This run uses the IHP SG13G2 PDK with a modified .lib file. The gates' delay, capacitance and power values were changed, so the results differ from those of the original IHP SG13G2. The other PDK files (.lef, .gds, wire RC) are unchanged.

**src/rtl/uart_tx_block.sv**
```systemverilog
// uart_tx_block: UART transmitter, start + LSB-first data + stop bit.
// Build option: define UART_TX_PARITY_EN to add an even-parity bit.
module uart_tx_block #(
    parameter int NUM_DATA_BITS = 8,
    parameter int CLKS_PER_BIT  = 10
) (
    input  logic                     clk,
    input  logic                     n_rst,
    input  logic                     tx_start,
    input  logic [NUM_DATA_BITS-1:0] tx_data,
    output logic                     serial_out,
    output logic                     tx_busy,
    output logic                     tx_done
);

    localparam int CNT_W = $clog2(CLKS_PER_BIT + 1);
    localparam int IDX_W = $clog2(NUM_DATA_BITS + 1);

    localparam logic [CNT_W-1:0] CNT_ZERO = '0;
    localparam logic [CNT_W-1:0] CNT_ONE  = CNT_W'(1);
    localparam logic [CNT_W-1:0] CNT_MAX  = CNT_W'(CLKS_PER_BIT);
    localparam logic [IDX_W-1:0] IDX_ZERO = '0;
    localparam logic [IDX_W-1:0] IDX_ONE  = IDX_W'(1);
    localparam logic [IDX_W-1:0] IDX_LAST = IDX_W'(NUM_DATA_BITS - 1);

    typedef enum logic [2:0] {
        S_IDLE   = 3'd0,
        S_START  = 3'd1,
        S_DATA   = 3'd2,
`ifdef UART_TX_PARITY_EN
        S_PARITY = 3'd3,
`endif
        S_STOP   = 3'd4
    } state_t;

    state_t                   state_q, state_d;
    logic [NUM_DATA_BITS-1:0] shift_q, shift_d;
    logic [NUM_DATA_BITS-1:0] shift_nxt;
    logic [CNT_W-1:0]         cnt_q, cnt_d;
    logic [IDX_W-1:0]         idx_q, idx_d;
    logic                     serial_q, serial_d;
    logic                     busy_q, busy_d;
    logic                     done_q, done_d;
    logic                     rollover;
`ifdef UART_TX_PARITY_EN
    logic                     parity_q, parity_d;
`endif

    assign rollover  = (cnt_q == CNT_MAX);
    assign shift_nxt = shift_q >> 1;

    // Next-state, next-output and counter logic; outputs are
    // computed for the cycle after the edge so they leave flops.
    always_comb begin
        state_d  = state_q;
        shift_d  = shift_q;
        cnt_d    = cnt_q;
        idx_d    = idx_q;
        serial_d = serial_q;
        busy_d   = busy_q;
        done_d   = 1'b0;
`ifdef UART_TX_PARITY_EN
        parity_d = parity_q;
`endif

        // Bit-period counter rolls 1..CLKS_PER_BIT outside IDLE.
        if (state_q != S_IDLE) begin
            cnt_d = rollover ? CNT_ONE : cnt_q + CNT_ONE;
        end

        unique case (state_q)
            S_IDLE: begin
                serial_d = 1'b1;
                busy_d   = 1'b0;
                cnt_d    = CNT_ZERO;
                idx_d    = IDX_ZERO;
                if (tx_start) begin
                    state_d  = S_START;
                    shift_d  = tx_data;
                    cnt_d    = CNT_ONE;
                    serial_d = 1'b0;
                    busy_d   = 1'b1;
`ifdef UART_TX_PARITY_EN
                    parity_d = ^tx_data;
`endif
                end
            end

            S_START: begin
                if (rollover) begin
                    state_d  = S_DATA;
                    idx_d    = IDX_ZERO;
                    serial_d = shift_q[0];
                end
            end

            S_DATA: begin
                if (rollover) begin
                    if (idx_q == IDX_LAST) begin
                        idx_d = IDX_ZERO;
`ifdef UART_TX_PARITY_EN
                        state_d  = S_PARITY;
                        serial_d = parity_q;
`else
                        state_d  = S_STOP;
                        serial_d = 1'b1;
`endif
                    end else begin
                        idx_d    = idx_q + IDX_ONE;
                        shift_d  = shift_nxt;
                        serial_d = shift_nxt[0];
                    end
                end
            end

`ifdef UART_TX_PARITY_EN
            S_PARITY: begin
                if (rollover) begin
                    state_d  = S_STOP;
                    serial_d = 1'b1;
                end
            end
`endif

            S_STOP: begin
                if (rollover) begin
                    state_d  = S_IDLE;
                    cnt_d    = CNT_ZERO;
                    serial_d = 1'b1;
                    busy_d   = 1'b0;
                    done_d   = 1'b1;
                end
            end

            default: begin
                state_d  = S_IDLE;
                cnt_d    = CNT_ZERO;
                idx_d    = IDX_ZERO;
                serial_d = 1'b1;
                busy_d   = 1'b0;
            end
        endcase
    end

    // FSM, datapath and registered outputs; reset abandons any frame.
    always_ff @(posedge clk or negedge n_rst) begin
        if (!n_rst) begin
            state_q  <= S_IDLE;
            shift_q  <= '0;
            cnt_q    <= CNT_ZERO;
            idx_q    <= IDX_ZERO;
            serial_q <= 1'b1;
            busy_q   <= 1'b0;
            done_q   <= 1'b0;
`ifdef UART_TX_PARITY_EN
            parity_q <= 1'b0;
`endif
        end else begin
            state_q  <= state_d;
            shift_q  <= shift_d;
            cnt_q    <= cnt_d;
            idx_q    <= idx_d;
            serial_q <= serial_d;
            busy_q   <= busy_d;
            done_q   <= done_d;
`ifdef UART_TX_PARITY_EN
            parity_q <= parity_d;
`endif
        end
    end

    assign serial_out = serial_q;
    assign tx_busy    = busy_q;
    assign tx_done    = done_q;

endmodule

```
**config.mk**
```make
export PLATFORM = ihp-sg13g2
export DESIGN_NAME = uart_tx_block
export DESIGN_NICKNAME = d
export VERILOG_FILES = /design/src/rtl/uart_tx_block.sv
export SDC_FILE = /design/constraint.sdc
export NUM_CORES = 1
export LEC_CHECK = 0
export BUFFER_PORTS_ARGS = -buffer_cell sg13g2_buf_2
export CAP_MARGIN = 20
export CORE_MARGIN = 20
export CORE_UTILIZATION = 58
export DETAILED_ROUTE_END_ITERATION = 10
export LIB_FILES = /design/modified/sg13g2_stdcell_typ_1p20V_25C.lib
export PLACE_DENSITY = 0.87
export SETUP_SLACK_MARGIN = 0.02
export SLEW_MARGIN = 20
export SYNTH_ARGS = -nofsm -noshare
export SYNTH_HDL_FRONTEND = slang
export SYNTH_SLANG_ARGS = --single-unit
```
**constraint.sdc**
```tcl
create_clock -name clk -period 1.1 [get_ports clk]
set_clock_uncertainty 0.05 [all_clocks]
set_input_delay 0.055 -clock clk [delete_from_list [all_inputs] [get_ports clk]]
set_output_delay 0.055 -clock clk [all_outputs]
set_load 0.01 [all_outputs]
```
**ihp-sg13g2_excerpts/config.mk**
```make
# Excerpt of ihp-sg13g2/config.mk
# The design's config.mk overrides what is set with ?=.
export DONT_USE_CELLS += \
sg13g2_lgcp_1 \
sg13g2_sighold \
sg13g2_slgcp_1 \
sg13g2_dfrbp_2
export MIN_ROUTING_LAYER    ?= Metal2
export MAX_ROUTING_LAYER    ?= Metal5
```
**ihp-sg13g2_excerpts/tech.lef**
```lef
# Excerpt of ihp-sg13g2/lef/sg13g2_tech.lef
LAYER Metal1
  TYPE ROUTING ;
  DIRECTION HORIZONTAL ;
  PITCH 0.42 ;
  WIDTH 0.16 ;
END Metal1
LAYER Metal2
  TYPE ROUTING ;
  DIRECTION VERTICAL ;
  PITCH 0.48 ;
  WIDTH 0.20 ;
END Metal2
LAYER Metal3
  TYPE ROUTING ;
  DIRECTION HORIZONTAL ;
  PITCH 0.42 ;
  WIDTH 0.20 ;
END Metal3
LAYER Metal4
  TYPE ROUTING ;
  DIRECTION VERTICAL ;
  PITCH 0.48 ;
  WIDTH 0.20 ;
END Metal4
LAYER Metal5
  TYPE ROUTING ;
  DIRECTION HORIZONTAL ;
  PITCH 0.42 ;
  WIDTH 0.20 ;
END Metal5
# Excerpt of ihp-sg13g2/lef/sg13g2_stdcell.lef
SITE CoreSite
  CLASS CORE ;
  SIZE 0.48 BY 3.78 ;
END CoreSite
```
**ihp-sg13g2_excerpts/setRC.tcl**
```tcl
# Excerpt of ihp-sg13g2/setRC.tcl
# kohm/um and pF/um, for estimates until the routed wires are extracted.
set_layer_rc -layer Metal2 -resistance 2.53519E-03 -capacitance 1.69121E-04
set_layer_rc -layer Metal3 -resistance 1.54329E-03 -capacitance 1.82832E-04
set_layer_rc -layer Metal4 -resistance 6.31424E-04 -capacitance 1.66454E-04
set_layer_rc -layer Metal5 -resistance 6.84051E-04 -capacitance 8.57431E-05
set_wire_rc -signal -resistance 2.07259E-03 -capacitance 1.73072E-04
set_wire_rc -clock -resistance 2.48603E-03 -capacitance 1.44812E-04
```
**ihp-sg13g2_excerpts/modified/cells.lib**
```liberty
/* Modified .lib (not the original IHP SG13G2 values) */
/* Excerpt of the modified library that the flow read. Cells: for some kinds of gate, the type with
   the most instances after synthesis of the first run. It also covers part of the worst setup path
   after layout of the first run. Some of that path's arcs have their delay table, with only the
   index points near the path's slews and loads. Of an arc's conditions, only those that set its
   delay on the path are kept. The other tables are samples, cut to their first index points. Other
   cells, attributes and tables are omitted. */
/* /design/modified/sg13g2_stdcell_typ_1p20V_25C.lib (modified) */
library (sg13g2_stdcell_typ_1p20V_25C) {
  delay_model : table_lookup;
  capacitive_load_unit (1,pf);
  leakage_power_unit : "1pW";
  time_unit : "1ns";
  voltage_unit : "1V";
  input_threshold_pct_fall : 50;
  input_threshold_pct_rise : 50;
  nom_voltage : 1.2;
  output_threshold_pct_fall : 50;
  output_threshold_pct_rise : 50;
  slew_lower_threshold_pct_fall : 20;
  slew_lower_threshold_pct_rise : 20;
  slew_upper_threshold_pct_fall : 80;
  slew_upper_threshold_pct_rise : 80;
  power_lut_template (POWER_7x7ds1) {
    variable_1 : input_transition_time;
    variable_2 : total_output_net_capacitance;
  }
  lu_table_template (TIMING_DELAY_7x7ds1) {
    variable_1 : input_net_transition;
    variable_2 : total_output_net_capacitance;
  }
  power_lut_template (passive_POWER_7x1ds1) {
    variable_1 : input_transition_time;
  }
  cell (sg13g2_a21oi_1) {
    area : 9.072;
    cell_leakage_power : 99.595;
    pin (Y) {
      direction : "output";
      function : "!((A1*A2)+B1)";
      timing () {
        related_pin : "A1";
        timing_sense : negative_unate;
        timing_type : combinational;
        cell_rise (TIMING_DELAY_7x7ds1) {
          index_1 ("0.0186, 0.0966");
          index_2 ("0.001, 0.0234");
          values ( \
            "0.0422192, 0.160833", \
            "0.065383, 0.190046" \
          );
        }
      }
    }
    pin (A1) {
      direction : "input";
      capacitance : 0.00400851;
    }
    pin (A2) {
      direction : "input";
      capacitance : 0.00405582;
    }
    pin (B1) {
      direction : "input";
      capacitance : 0.00382813;
    }
  }
  cell (sg13g2_and2_1) {
    area : 9.072;
    cell_leakage_power : 105.96;
    pin (X) {
      direction : "output";
      function : "(A*B)";
    }
    pin (A) {
      direction : "input";
      capacitance : 0.00284767;
    }
    pin (B) {
      direction : "input";
      capacitance : 0.00284045;
    }
  }
  cell (sg13g2_and2_2) {
    area : 10.8864;
    pin (X) {
      direction : "output";
      function : "(A*B)";
      timing () {
        related_pin : "A";
        timing_sense : positive_unate;
        timing_type : combinational;
        cell_rise (TIMING_DELAY_7x7ds1) {
          index_1 ("0.0186, 0.0966, 0.174, 0.3294");
          index_2 ("0.001, 0.0468");
          values ( \
            "0.0812599, 0.158308", \
            "0.117258, 0.195139", \
            "0.143022, 0.222789", \
            "0.180625, 0.264191" \
          );
        }
      }
    }
    pin (A) {
      direction : "input";
      capacitance : 0.00284328;
    }
    pin (B) {
      direction : "input";
      capacitance : 0.00285961;
    }
  }
  cell (sg13g2_buf_2) {
    area : 9.072;
    cell_leakage_power : 103.481;
    pin (X) {
      direction : "output";
      function : "A";
      timing () {
        related_pin : "A";
        timing_sense : positive_unate;
        timing_type : combinational;
        cell_rise (TIMING_DELAY_7x7ds1) {
          index_1 ("0.0186, 0.0966");
          index_2 ("0.0468, 0.078");
          values ( \
            "0.121154, 0.163168", \
            "0.158134, 0.200102" \
          );
        }
      }
    }
    pin (A) {
      direction : "input";
      capacitance : 0.00332646;
    }
  }
  cell (sg13g2_dfrbpq_1) {
    area : 48.9888;
    cell_leakage_power : 372.677;
    pin (Q) {
      direction : "output";
      function : "IQ";
      timing () {
        related_pin : "CLK";
        timing_sense : non_unate;
        timing_type : rising_edge;
        cell_fall (TIMING_DELAY_7x7ds1) {
          index_1 ("0.0186, 0.0966");
          index_2 ("0.001, 0.0234, 0.039, 0.0648");
          values ( \
            "0.126514, 0.171477, 0.199859, 0.246704", \
            "0.157353, 0.202419, 0.230914, 0.277735" \
          );
        }
      }
    }
    pin (CLK) {
      direction : "input";
      capacitance : 0.00299125;
      internal_power () {
        rise_power (passive_POWER_7x1ds1) {
          index_1 ("0.0186, 0.0966");
          values ( \
            "0.0129248, 0.0124728" \
          );
        }
      }
    }
    pin (D) {
      direction : "input";
      capacitance : 0.00153319;
    }
    pin (RESET_B) {
      direction : "input";
      capacitance : 0.00549359;
    }
    ff (IQ,IQN) {
      clear : "RESET_B'";
      clocked_on : "CLK";
      next_state : "D";
    }
  }
  cell (sg13g2_inv_1) {
    area : 5.4432;
    cell_leakage_power : 37.8019;
    pin (Y) {
      direction : "output";
      function : "!(A)";
      timing () {
        related_pin : "A";
        timing_sense : negative_unate;
        timing_type : combinational;
        cell_rise (TIMING_DELAY_7x7ds1) {
          index_1 ("0.0186, 0.0966");
          index_2 ("0.039, 0.0648");
          values ( \
            "0.0845704, 0.13168", \
            "0.113746, 0.161008" \
          );
        }
      }
    }
    pin (A) {
      direction : "input";
      capacitance : 0.00364166;
    }
  }
  cell (sg13g2_mux2_1) {
    area : 18.144;
    cell_leakage_power : 216.778;
    pin (X) {
      direction : "output";
      function : "(!S*A0)+(S*A1)";
      timing () {
        related_pin : "S";
        timing_sense : negative_unate;
        timing_type : combinational;
        when : "(A0 * !A1)";
        cell_fall (TIMING_DELAY_7x7ds1) {
          index_1 ("0.0966, 0.174");
          index_2 ("0.001, 0.0234");
          values ( \
            "0.168552, 0.233237", \
            "0.189401, 0.25397" \
          );
        }
      }
      internal_power () {
        related_pin : "S";
        rise_power (POWER_7x7ds1) {
          index_1 ("0.0186, 0.0966, 0.174");
          index_2 ("0.001, 0.0234");
          values ( \
            "0.00953061, 0.00993024", \
            "0.0094347, 0.00981407", \
            "0.00940194, 0.00970697" \
          );
        }
      }
    }
    pin (A0) {
      direction : "input";
      capacitance : 0.00258591;
    }
    pin (A1) {
      direction : "input";
      capacitance : 0.00268269;
    }
    pin (S) {
      direction : "input";
      capacitance : 0.00469679;
    }
  }
  cell (sg13g2_nand2_1) {
    area : 7.2576;
    cell_leakage_power : 86.1203;
    pin (Y) {
      direction : "output";
      function : "!(A*B)";
      timing () {
        related_pin : "A";
        timing_sense : negative_unate;
        timing_type : combinational;
        cell_rise (TIMING_DELAY_7x7ds1) {
          index_1 ("0.0186, 0.0966");
          index_2 ("0.001, 0.0234, 0.039");
          values ( \
            "0.0168113, 0.0642766, 0.096271", \
            "0.0323421, 0.0958396, 0.128975" \
          );
        }
      }
    }
    pin (A) {
      direction : "input";
      capacitance : 0.00259734;
    }
    pin (B) {
      direction : "input";
      capacitance : 0.00268031;
    }
  }
  cell (sg13g2_nor2_1) {
    area : 7.2576;
    cell_leakage_power : 62.1926;
    pin (Y) {
      direction : "output";
      function : "!(A+B)";
      timing () {
        related_pin : "A";
        timing_sense : negative_unate;
        timing_type : combinational;
        cell_rise (TIMING_DELAY_7x7ds1) {
          index_1 ("0.0186, 0.0966, 0.174");
          index_2 ("0.001, 0.0234");
          values ( \
            "0.0302025, 0.1245", \
            "0.0472396, 0.146909", \
            "0.056497, 0.166461" \
          );
        }
      }
    }
    pin (A) {
      direction : "input";
      capacitance : 0.00395288;
    }
    pin (B) {
      direction : "input";
      capacitance : 0.00379478;
    }
  }
  cell (sg13g2_o21ai_1) {
    area : 9.072;
    cell_leakage_power : 103.845;
    pin (Y) {
      direction : "output";
      function : "!((A1+A2)*B1)";
      timing () {
        related_pin : "A1";
        timing_sense : negative_unate;
        timing_type : combinational;
        cell_rise (TIMING_DELAY_7x7ds1) {
          index_1 ("0.0186, 0.0966");
          index_2 ("0.001, 0.0234, 0.039");
          values ( \
            "0.0387681, 0.129704, 0.191971", \
            "0.055302, 0.148499, 0.21093" \
          );
        }
      }
      internal_power () {
        related_pin : "B1";
        rise_power (POWER_7x7ds1) {
          index_1 ("0.0186, 0.0966, 0.174");
          index_2 ("0.001, 0.0234");
          values ( \
            "0.0022785, 0.00296946", \
            "0.00207216, 0.00265191", \
            "0.00227165, 0.00245729" \
          );
        }
      }
    }
    pin (A1) {
      direction : "input";
      capacitance : 0.00394471;
    }
    pin (A2) {
      direction : "input";
      capacitance : 0.0039085;
    }
    pin (B1) {
      direction : "input";
      capacitance : 0.00375527;
    }
  }
  cell (sg13g2_or2_1) {
    area : 9.072;
    cell_leakage_power : 64.3412;
    pin (X) {
      direction : "output";
      function : "(A+B)";
      timing () {
        related_pin : "A";
        timing_sense : positive_unate;
        timing_type : combinational;
        cell_rise (TIMING_DELAY_7x7ds1) {
          index_1 ("0.0186, 0.0966, 0.174");
          index_2 ("0.001, 0.0234");
          values ( \
            "0.0563667, 0.122341", \
            "0.0935304, 0.160028", \
            "0.117497, 0.184864" \
          );
        }
      }
    }
    pin (A) {
      direction : "input";
      capacitance : 0.00311063;
    }
    pin (B) {
      direction : "input";
      capacitance : 0.00289437;
    }
  }
  cell (sg13g2_xnor2_1) {
    area : 14.5152;
    cell_leakage_power : 157.761;
    pin (Y) {
      direction : "output";
      function : "!(A^B)";
      timing () {
        related_pin : "A";
        timing_sense : non_unate;
        timing_type : combinational;
        cell_rise (TIMING_DELAY_7x7ds1) {
          index_1 ("0.0186, 0.0966, 0.174");
          index_2 ("0.001, 0.0234");
          values ( \
            "0.0516763, 0.177094", \
            "0.0778409, 0.207654", \
            "0.0940948, 0.234049" \
          );
        }
      }
    }
    pin (A) {
      direction : "input";
      capacitance : 0.00522826;
    }
    pin (B) {
      direction : "input";
      capacitance : 0.00473213;
    }
  }
}
```
# results with the modified .lib
# Use of the excerpt's cells after synthesis of the first run
# synth_cells_by_type
cell	count	total_area_um2
dfrbpq_1	22	1077.8
mux2_1	16	290.3
o21ai_1	15	136.1
nand2_1	11	79.8
a21oi_1	10	90.7
nor2_1	9	65.3
inv_1	6	32.7
xnor2_1	4	58.1
buf_2	3	27.2
and2_1	2	18.1
or2_1	2	18.1
and2_2	1	10.9
types not in the excerpt (15)	37	410.0
all cells	138	2315.1

# Worst setup path after layout of the first run, arc by arc
# With extracted wires. A load is pins plus wire; the timer also models wire resistance, so a delay can differ from the table's value at that load.
# layout_path_start
path_type	register to register
launch_clk_at_ns	0.1906
# layout_path_arcs
cell	arc	edge_in_out	input_wire_delay_ns	in_slew_ns	fanout	load_pF	cell_delay_ns	t_out_ns
dfrbpq_1	CLK->Q	rise->fall	0.0000	0.0689	7	0.0306	0.2044	0.3950
inv_1	A->Y	fall->rise	0.0002	0.0814	7	0.0395	0.1088	0.5040
and2_2	A->X	rise->rise	0.0003	0.1097	2	0.0086	0.1346	0.6388
buf_2	A->X	rise->rise	0.0001	0.0380	8	0.0475	0.1310	0.7699
mux2_1	S->X	rise->fall	0.0005	0.0993	1	0.0048	0.1804	0.9508
mux2_1	A1->X	fall->fall	0.0000	0.0388	1	0.0035	0.1113	1.0622
# layout_path_end
t_arrival_ns	1.0622
required_time_ns	1.1438
path_slack_ns	0.0816

# results with the modified .lib
==> impl_metrics.py, run 1 <==
metrics = {
    "power_and_ir_drop": {
        "cellPowerDensity_mw_per_mm2": 1210,
        "switching_share_pct": 25.5,
        "vdd_ir_drop_max_v": 0.00896,
        "seq_power_share_pct": 61.5,
        "power_frac_comb_pct": 28.4,
        "leakage_nw": 63.9,
        "power.switching_w": 0.000774,
        "p_int_w": 0.00226,
        "finalPower_w": 0.00304,
        "clkPwrFrac_pct": 10.1,
    },
    "grt": {
        "overflow": 0,
        "grt_usage_pct": 5.45,
        "grt_max_degree": 9,
        "grt_pass1_vias": 1018,
        "antenna_found_initial": 0,
        "grt_pass1_wl_um": 6450,
    },
    "cells_and_area": {
        "drive_gt1_share_pct": 17.3,
        "multi_input_area_mm2": 0.00110,
        "n_antenna_cell": 0,
        "area_growth_pct": 8.46,
        "regArea_mm2": 0.00108,
        "fin_nets": 173,
        "final_util_pct": 66.0,
        "final_common_cell": "buf_2",
        "layout_common_cells": "22 x buf_2, 21 x dfrbpq_1, 16 x mux2_1, 15 x o21ai_1, 11 x nand2_1",
        "fillCellCount": 191,
    },
    "detailed_routing": {
        "dr_total_vias": 1054,
        "vias_per_cell": 6.51,
        "metal2_length_um": 2360,
        "wl_um": 4030,
        "postRouteAntennaNets": 0,
        "drt_iter0_markers": 120,
        "wl_per_cell_um": 24.9,
        "drt-pass1-iter-count": 4,
        "top_layer": "Metal4",
        "dr_wl_metal4_um": 133,
        "route.detailed.drc": 0,
        "wl_metal3_um": 1530,
    },
    "placement": {
        "io_buffers": 13,
        "dp_hpwl_um": 3010,
        "routabilityCongestion": 0.466,
        "dp_slack_ns": 0.0755,
    },
    "sta": {
        "relSlewSlack_pct": 90.8,
        "max_freq_mhz": 982,
        "period_share_pct": 92.6,
        "drv_fanout": 0,
        "maxSlewViolCount": 0,
        "fin_hold_ws_ns": 0.0373,
        "fin_tns_setup_ns": 0,
        "worstMarginPinSlew_ns": 0.231,
        "setup_slack_ns": 0.0816,
        "final-hold-violation-count": 0,
        "setup_viol": 0,
        "final.min_clock_period_ns": 1.02,
        "rsz0062_at_grt": "true",
    },
    "critical_path": {
        "crit_arrival_ns": 1.06,
        "max_stage_delay_ns": 0.20,
        "critPathKind": "flip-flop to flip-flop",
        "cp_top_family": "multiplexers",
        "cp.buffers_inverters": 2,
        "required_ns": 1.14,
        "critPathMaxFanout": 8,
        "crit_path_top_delay_cell": "dfrbpq_1",
        "cpMostUsedCell": "mux2_1",
        "worstSetupEndpointType": "flip-flop",
        "r2r-end": "shift_q[1]$_DFFE_PN0P_",
        "r2r_start": "state_q[2]$_DFFE_PN0P_",
        "worst-r2r-cell-count": 5,
        "start_kind": "flip-flop",
        "r2r_setup_slack_ns": 0.08,
        "crit_chain": "inv_1 -> and2_2 -> buf_2 -> mux2_1 -> mux2_1",
    },
    "cts": {
        "clk_latency_ns": 0.19,
        "cts_buffer_depth": 2,
        "cts_buffers": 5,
        "cts.htree.levels": 2,
        "clk_pin_slew_ns": 0.07,
        "clock-sinks": 22,
        "tritoncts": "built",
        "root_buffer": "buf_2",
    },
    "synth": {
        "synth-seq-area-share_pct": 46.6,
        "netlist_area_mm2": 0.00232,
        "synth_seq_cells": 22,
        "syn_area_per_cell_um2": 16.8,
        "syn_inst": 138,
        "syn-num-nets": 149,
        "synth_ff_type": "dfrbpq_1",
        "yosys_warnings": 1,
        "yosysUniqueCellTypes": 27,
    },
    "run": {
        "maxCapViolations": 0,
    },
    "floorplan": {
        "taps": 0,
        "coreArea_mm2": 0.00380,
        "rows": 16,
        "ioPinCount": 14,
        "die_h_um": 103,
        "start_util_pct": 60.9,
        "die_x_um": 103,
        "dieArea_mm2": 0.0106,
    },
    "hold_path": {
        "hp-class": "primary input to asynchronous set/reset pin",
    },
    "run_status": {
        "status": "complete, no violations",
    },
}
## cells in the mapped netlist (3+ instances only)
cell      count  share of area (%)
nand2_1      11                3.4
buf_2         3                1.2
inv_1         6                1.4
nor3_1        5                2.0
o21ai_1      15                5.9
mux2_1       16                 13
nand2b_1      5                2.0
nor2_1        9                2.8
a21oi_1      10                3.9
xnor2_1       4                2.5
nor2b_1       4                1.6
nand3_1       5                2.0
dfrbpq_1     22                 47
## flip-flops by register name, indices dropped and copies added (netlist names)
signal and count:
cnt_q 4, idx_q 4, shift_q 8, state_q 3, tx_busy 1, serial_out 1, tx_done 1
## power groups by stage
stage | Sequential, W | Clock, W | Combinational, W
after detailed placement | 0.00189 | 0 | 0.000814
after global routing | 0.00189 | 0.000337 | 0.000945
final | 0.00187 | 0.000306 | 0.000863
after floorplan | 0.00183 | 0 | 0.000711
after CTS | 0.00187 | 0.000310 | 0.000825
after global placement | 0.00188 | 0 | 0.000778
## routing by layer
layer	track usage, %	vias to the layer above
Metal1	-	539
Metal2	15.3	488
Metal3	7.60	27
Metal5	0	-
Metal4	0	0
## worst register-to-register path, stage by stage (launching register included)
cell,delay [ns]
dfrbpq_1,0.20
inv_1,0.11
and2_2,0.13
buf_2,0.13
mux2_1,0.18
mux2_1,0.11
## worst max-delay path by stage
stage	from	end	depth (start not counted)
floorplan	state_q[0]$_DFFE_PN0P_	shift_q[0]$_DFFE_PN0P_	6
global placement	state_q[1]$_DFFE_PN0P_	shift_q[2]$_DFFE_PN0P_	5
detailed placement	cnt_q[1]$_DFF_PN0_	shift_q[4]$_DFFE_PN0P_	4
CTS	cnt_q[1]$_DFF_PN0_	shift_q[4]$_DFFE_PN0P_	4
global route	state_q[2]$_DFFE_PN0P_	shift_q[4]$_DFFE_PN0P_	5
finish	state_q[2]$_DFFE_PN0P_	shift_q[1]$_DFFE_PN0P_	5
## per-stage QoR
stage	instance area [um^2]	instances
global route	2510	162
floorplan	2320	138
finish	2510	162
global placement	2400	153
CTS	2480	161
detailed placement	2400	153
## layout make-up
type                       count  area share [%]
multi-input combinational    102            43.9
sequential                    22            43.0
inverter                       6            1.30
clock buffer                   7            2.53
timing repair buffer          25            9.32
## repair_timing
item	in CTS	in global routing
endpoints found under the setup margin	0	9
resized for setup	0	2
hold endpoints to repair	1	0
setup buffers	0	1
hold buffers	1	0
## logic make-up after synthesis
logic type             share of synthesized area [%]
XOR/XNOR                                        2.51
AO/OA/AOI/OAI                                   13.1
flip-flops                                      46.6
multiplexers                                    12.5
AND/OR/NAND/NOR                                 19.4
buffers and inverters                           5.88
Note: power is estimated with default switching activity, not from simulation.
==> inputs of run 2 (changes only) <==
Settings changed: CORE_MARGIN 20 to 30, REMOVE_ABC_BUFFERS set to 1.
# results with the modified .lib
==> run 2 against run 1 <==
First-iteration DRC count increased by 28%; non-clock buffer count increased by 2; combinational power is essentially flat; largest power group unchanged; highest routed layer unchanged; worst setup slack gained 0.043 ns; critical path depth decreased by 1; cell area grew 0.51%; global-route usage down 1.8 points; worst hold slack worse by 0.0087 ns; via count rose by 2.5%; utilization rose by 0.33 points; wire length is 0.25% lower.
==> impl_metrics.py, run 2 (synthesized netlist as in run 1, its figures left out) <==
metrics = {
    "sta": {
        "rsz0062_at_grt": "false",
        "setup_viol": 0,
        "drv_fanout": 0,
        "max_freq_mhz": 1030,
        "relSlewSlack_pct": 90.7,
        "worstMarginPinSlew_ns": 0.232,
        "final-hold-violation-count": 0,
        "final.min_clock_period_ns": 0.975,
        "period_share_pct": 88.6,
        "maxSlewViolCount": 0,
        "fin_tns_setup_ns": 0,
    },
    "critical_path": {
        "crit_arrival_ns": 1.03,
        "worst-r2r-cell-count": 4,
        "r2r-end": "shift_q[3]$_DFFE_PN0P_",
        "start_kind": "flip-flop",
        "critPathKind": "flip-flop to flip-flop",
        "r2r_setup_slack_ns": 0.12,
        "worstSetupEndpointType": "flip-flop",
        "required_ns": 1.15,
        "r2r_start": "state_q[1]$_DFFE_PN0P_",
        "critPathMaxFanout": 8,
    },
    "detailed_routing": {
        "vias_per_cell": 6.59,
        "wl_um": 4020,
        "drt_iter0_markers": 153,
        "dr_total_vias": 1080,
        "top_layer": "Metal4",
        "dr_wl_metal4_um": 266,
        "drt-pass1-iter-count": 4,
        "wl_per_cell_um": 24.5,
        "route.detailed.drc": 0,
        "metal2_length_um": 2170,
        "postRouteAntennaNets": 0,
        "wl_metal3_um": 1580,
    },
    "cts": {
        "cts_buffers": 5,
        "clk_latency_ns": 0.20,
        "clk_pin_slew_ns": 0.07,
        "clock-sinks": 22,
        "cts_buffer_depth": 2,
        "post_cts.resized_instances": 0,
        "root_buffer": "buf_2",
        "tritoncts": "built",
        "cts.htree.levels": 2,
    },
    "placement": {
        "io_buffers": 13,
        "dp_hpwl_um": 3070,
        "routabilityCongestion": 0.480,
        "dp_cells": 155,
    },
    "floorplan": {
        "coreArea_mm2": 0.00380,
        "die_h_um": 123,
        "die_x_um": 123,
        "ioPinCount": 14,
        "dieArea_mm2": 0.0152,
        "taps": 0,
        "start_util_pct": 60.9,
        "rows": 16,
    },
    "grt": {
        "grt_pass1_wl_um": 6380,
        "grt_usage_pct": 3.64,
        "antenna_found_initial": 0,
        "grt_max_degree": 9,
        "overflow": 0,
        "grt_pass1_vias": 1035,
    },
    "cells_and_area": {
        "area_growth_pct": 9.01,
        "fin_nets": 175,
        "fillCellCount": 176,
        "n_antenna_cell": 0,
        "fin_cells": 164,
        "final_util_pct": 66.4,
        "layout_common_cells": "22 x buf_2, 22 x dfrbpq_1, 16 x mux2_1, 15 x o21ai_1, 11 x nand2_1",
        "top_regs": "shift_q x8, cnt_q x4, idx_q x4",
        "largest_register_ffs": 8,
        "drive_gt1_share_pct": 16.5,
        "top_register": "shift_q",
    },
    "run": {
        "maxCapViolations": 0,
    },
    "hold_path": {
        "hp-class": "primary input to asynchronous set/reset pin",
    },
    "power_and_ir_drop": {
        "cellPowerDensity_mw_per_mm2": 1200,
        "leakage_nw": 64.4,
        "vdd_ir_drop_max_v": 0.0103,
    },
    "run_status": {
        "status": "complete, no violations",
    },
}
[run 2: changes by cell type in the layout (fill, tap and decap cells not counted), sizes merged]
| cell | delta |
|---|---|
| buf | +2 |
[run 2: worst max-delay path by stage]
stage                                 startpoint                      to  slack (ns)  depth (start not counted)
final                     state_q[1]$_DFFE_PN0P_  shift_q[3]$_DFFE_PN0P_        0.12                          4
after global routing          cnt_q[1]$_DFF_PN0_  state_q[2]$_DFFE_PN0P_        0.05                          5
after CTS                     cnt_q[0]$_DFF_PN0_  shift_q[3]$_DFFE_PN0P_        0.09                          4
after detailed placement      cnt_q[1]$_DFF_PN0_  shift_q[6]$_DFFE_PN0P_        0.09                          4
after global placement        cnt_q[1]$_DFF_PN0_  shift_q[7]$_DFFE_PN0P_        0.13                          4
after floorplan               cnt_q[1]$_DFF_PN0_  shift_q[0]$_DFFE_PN0P_        0.08                          4
[run 2: metrics by stage]
step	setup slack (ns)	hold WS, ns	instance area [um^2]	power, W
after floorplan	0.0792	0.0845	2210	0.00247
after global placement	0.132	0.161	2420	0.00267
after detailed placement	0.0912	0.167	2420	0.00271
after CTS	0.0866	0.0235	2500	0.00300
after global routing	0.0489	0.0140	2520	0.00316
final	0.125	0.0286	2520	0.00302
[run 2: area by class of cell]
class	instances	area, um^2	area share [%]
clock buffer	7	63.5	2.52
inverter	6	32.7	1.29
multi-input combinational	102	1100	43.6
sequential	22	1080	42.7
timing repair buffer	27	249	9.85
[run 2: layer usage]
metal   GRT usage [%]  vias up
Metal1              -      544
Metal4              0        0
Metal2           9.69      477
Metal3           5.36       59
Metal5              0        -
[run 2: power by group]
part	switching (W)	internal [W]
logic	0.000426	0.000440
clock network	0.000174	0.000122
registers	0.000149	0.00171
[run 2: critical path: stages (launching register included)]
cell and delay (ns):
dfrbpq_1 0.21, nor2b_2 0.13, and2_2 0.19, mux2_1 0.18, mux2_1 0.12
[run 2: what timing repair did]
item | in CTS | in global routing
setup endpoints to repair | 0 | 3
setup buffers | 0 | 1
hold buffers | 1 | 0
hold endpoints to repair | 1 | 0
==> inputs of run 3 (changes only) <==
Settings changed: ABC_AREA set to 1, CORE_AREA set to 30 30 93 96, CORE_MARGIN 30 to not set, CORE_UTILIZATION 58 to not set, DIE_AREA set to 0 0 123 126, PLACE_DENSITY 0.87 to 0.84.
# results with the modified .lib
==> run 3 against run 2 <==
Register-to-register slack better by 0.03 ns; die area is 2.1% higher; first-iteration DRC count down 52%; critical path type unchanged; sequential share of layout area is 1.0 points higher.
==> impl_metrics.py, run 3 <==
metrics = {
    "run_status": {
        "status": "complete, no violations",
    },
    "critical_path": {
        "worstSetupEndpointType": "flip-flop",
        "required_ns": 1.16,
        "critPathMaxFanout": 8,
        "crit_start": "state_q[1]$_DFFE_PN0P_",
        "critPathKind": "flip-flop to flip-flop",
        "start_kind": "flip-flop",
        "worst-r2r-cell-count": 5,
        "r2r_start": "state_q[1]$_DFFE_PN0P_",
        "crit_arrival_ns": 1.01,
    },
    "floorplan": {
        "die_h_um": 126,
        "coreArea_mm2": 0.00401,
        "dieArea_mm2": 0.0155,
        "start_util_pct": 53.6,
        "taps": 0,
        "die_x_um": 123,
        "ioPinCount": 14,
        "rows": 17,
    },
    "placement": {
        "dp_cells": 170,
        "routabilityCongestion": 0.491,
        "io_buffers": 13,
        "dp_hpwl_um": 2950,
    },
    "sta": {
        "final.min_clock_period_ns": 0.948,
        "rsz0062_at_grt": "false",
        "maxSlewViolCount": 0,
        "drv_fanout": 0,
        "fin_hold_ws_ns": 0.0166,
        "relSlewSlack_pct": 90.6,
        "setup_viol": 0,
        "fin_tns_setup_ns": 0,
        "worstMarginPinSlew_ns": 0.236,
        "final-hold-violation-count": 0,
        "max_freq_mhz": 1050,
        "period_share_pct": 86.2,
    },
    "power_and_ir_drop": {
        "power.switching_w": 0.00100,
        "vdd_ir_drop_max_v": 0.0179,
        "switching_share_pct": 30.3,
        "p_int_w": 0.00231,
        "finalPower_w": 0.00331,
        "seq_power_share_pct": 56.9,
        "cellPowerDensity_mw_per_mm2": 1340,
        "clkPwrFrac_pct": 9.0,
        "leakage_nw": 73.7,
        "power_frac_comb_pct": 34.0,
    },
    "cells_and_area": {
        "area_growth_pct": 14.8,
        "multi_input_area_um2": 911,
        "layout_common_cells": "53 x nand2_1, 22 x dfrbpq_1, 21 x buf_2, 18 x inv_1, 16 x nand3_1",
        "largest_register_ffs": 8,
        "drive_gt1_share_pct": 15.7,
        "fin_cells": 185,
        "fillCellCount": 218,
        "n_antenna_cell": 0,
        "regArea_mm2": 0.00108,
        "top_regs": "shift_q x8, cnt_q x4, idx_q x4",
        "top_register": "shift_q",
        "final_common_cell": "nand2_1",
        "fin_nets": 196,
    },
    "hold_path": {
        "whs_path_depth": 5,
        "hp-class": "primary input to flip-flop",
        "hp-start": "tx_data[3]",
    },
    "synth": {
        "yosys_warnings": 1,
        "yosysMostFrequentCell": "nand2_1",
        "netlist_top_cells_area": "dfrbpq_1 50%, nand2_1 18%, nand3_1 6.8%, o21ai_1 5.5%, inv_1 4.6%",
        "netlist_area_mm2": 0.00215,
        "yosysUniqueCellTypes": 18,
        "ys_top_cells_by_count": "53 x nand2_1, 22 x dfrbpq_1, 18 x inv_1",
        "yosysTopAreaCellShare_pct": 50.2,
        "synth_seq_cells": 22,
        "synth-seq-area-share_pct": 50.2,
        "synth_area_leader_cell": "dfrbpq_1",
        "synth_ff_type": "dfrbpq_1",
        "syn_inst": 154,
        "syn_area_per_cell_um2": 13.9,
    },
    "detailed_routing": {
        "route.detailed.drc": 0,
        "wl_per_cell_um": 19.8,
        "postRouteAntennaNets": 0,
        "drt_iter0_markers": 73,
        "metal2_length_um": 1960,
        "drt-pass1-iter-count": 4,
        "dr_total_vias": 1028,
        "wl_um": 3660,
        "vias_per_cell": 5.56,
        "dr_wl_metal4_um": 86,
        "wl_metal3_um": 1620,
    },
    "cts": {
        "root_buffer": "buf_2",
        "tritoncts": "built",
        "clock-sinks": 22,
        "cts_setup_buffers": 0,
        "cts_buffers": 5,
        "cts_buffer_depth": 2,
        "clk_pin_slew_ns": 0.07,
        "clk_latency_ns": 0.20,
        "post_cts.resized_instances": 0,
        "cts.htree.levels": 2,
    },
    "grt": {
        "grt_max_degree": 9,
        "overflow": 0,
        "grt_pass1_wl_um": 5960,
        "grt_usage_pct": 3.41,
        "grt_pass1_vias": 1034,
        "antenna_found_initial": 0,
    },
    "run": {
        "maxCapViolations": 0,
    },
}
-- run 3: cell count changes in the layout (fill, tap and decap cells not counted), sizes merged, moves of 4 or more --
cell and delta:
buf -8, xnor2 -4, a21oi -10, nand3 +11, inv +15, nand2 +46, nor2 -4, dlygate4sd3 +7
mux2 -16
-- run 3: area by class of cell --
type / instances / share of cell area (%)
repair buffers: 26 / 11.6
clock buffers: 7 / 2.58
inverters: 21 / 5.15
flip-flops and latches: 22 / 43.7
multi-input cells: 109 / 36.9
-- run 3: worst paths after layout --
kind	to	slack, ns
setup reg to reg	shift_q[3]$_DFFE_PN0P_	0.15
max in group asynchronous	idx_q[0]$_DFFE_PN0P_	0.68
setup / recovery	shift_q[3]$_DFFE_PN0P_	0.15
hold reg to reg	idx_q[3]$_DFFE_PN0P_	0.18
min in group asynchronous	shift_q[3]$_DFFE_PN0P_	0.03
hold / removal	shift_q[3]$_DFFE_PN0P_	0.02
-- run 3: per-layer routing --
layer / part of all wire [%] / track usage, % / up-vias
Metal5: 0 / 0 / -
Metal4: 2.4 / 0 / 0
Metal3: 44 / 5.74 / 18
Metal2: 53 / 8.22 / 445
Metal1: - / - / 565
-- run 3: power groups by stage --
stage / registers [W] / clock network, W / logic (W)
global route: 0.00190 / 0.000332 / 0.00126
detailed placement: 0.00191 / 0 / 0.00110
CTS: 0.00189 / 0.000306 / 0.00112
global placement: 0.00190 / 0 / 0.00105
finish: 0.00189 / 0.000298 / 0.00113
floorplan: 0.00187 / 0 / 0.000830
-- run 3: worst max-delay path, cell delays in order, from the launching register on --
cell	delay, ns
dfrbpq_1	0.23
nand3_1	0.24
buf_2	0.17
o21ai_1	0.07
nand3_1	0.07
nand2_1	0.04
-- run 3: kinds of logic (layout without fill, tap and decap cells) --
| family | Yosys count | in the layout | synth area share, % |
|---|---|---|---|
| AO/OA/AOI/OAI | 14 | 14 | 5.91 |
| buffers and inverters | 23 | 54 | 7.43 |
| flip-flops | 22 | 22 | 50.2 |
| AND/OR/NAND/NOR | 95 | 95 | 36.5 |
-- run 3: what timing repair did --
item                                   in CTS  in global routing
setup endpoints to repair                   0                  0
hold buffers                                8                  0
endpoints found under the hold margin      10                  0
-- run 3: through the flow --
stage / util (%) / setup WS [ns] / instance area, um^2
detailed placement: 56.7 / 0.185 / 2270
global placement: 56.7 / 0.232 / 2270
global route: 61.5 / 0.0949 / 2470
finish: 61.5 / 0.152 / 2470
CTS: 61.5 / 0.168 / 2470
floorplan: - / 0.256 / 2120
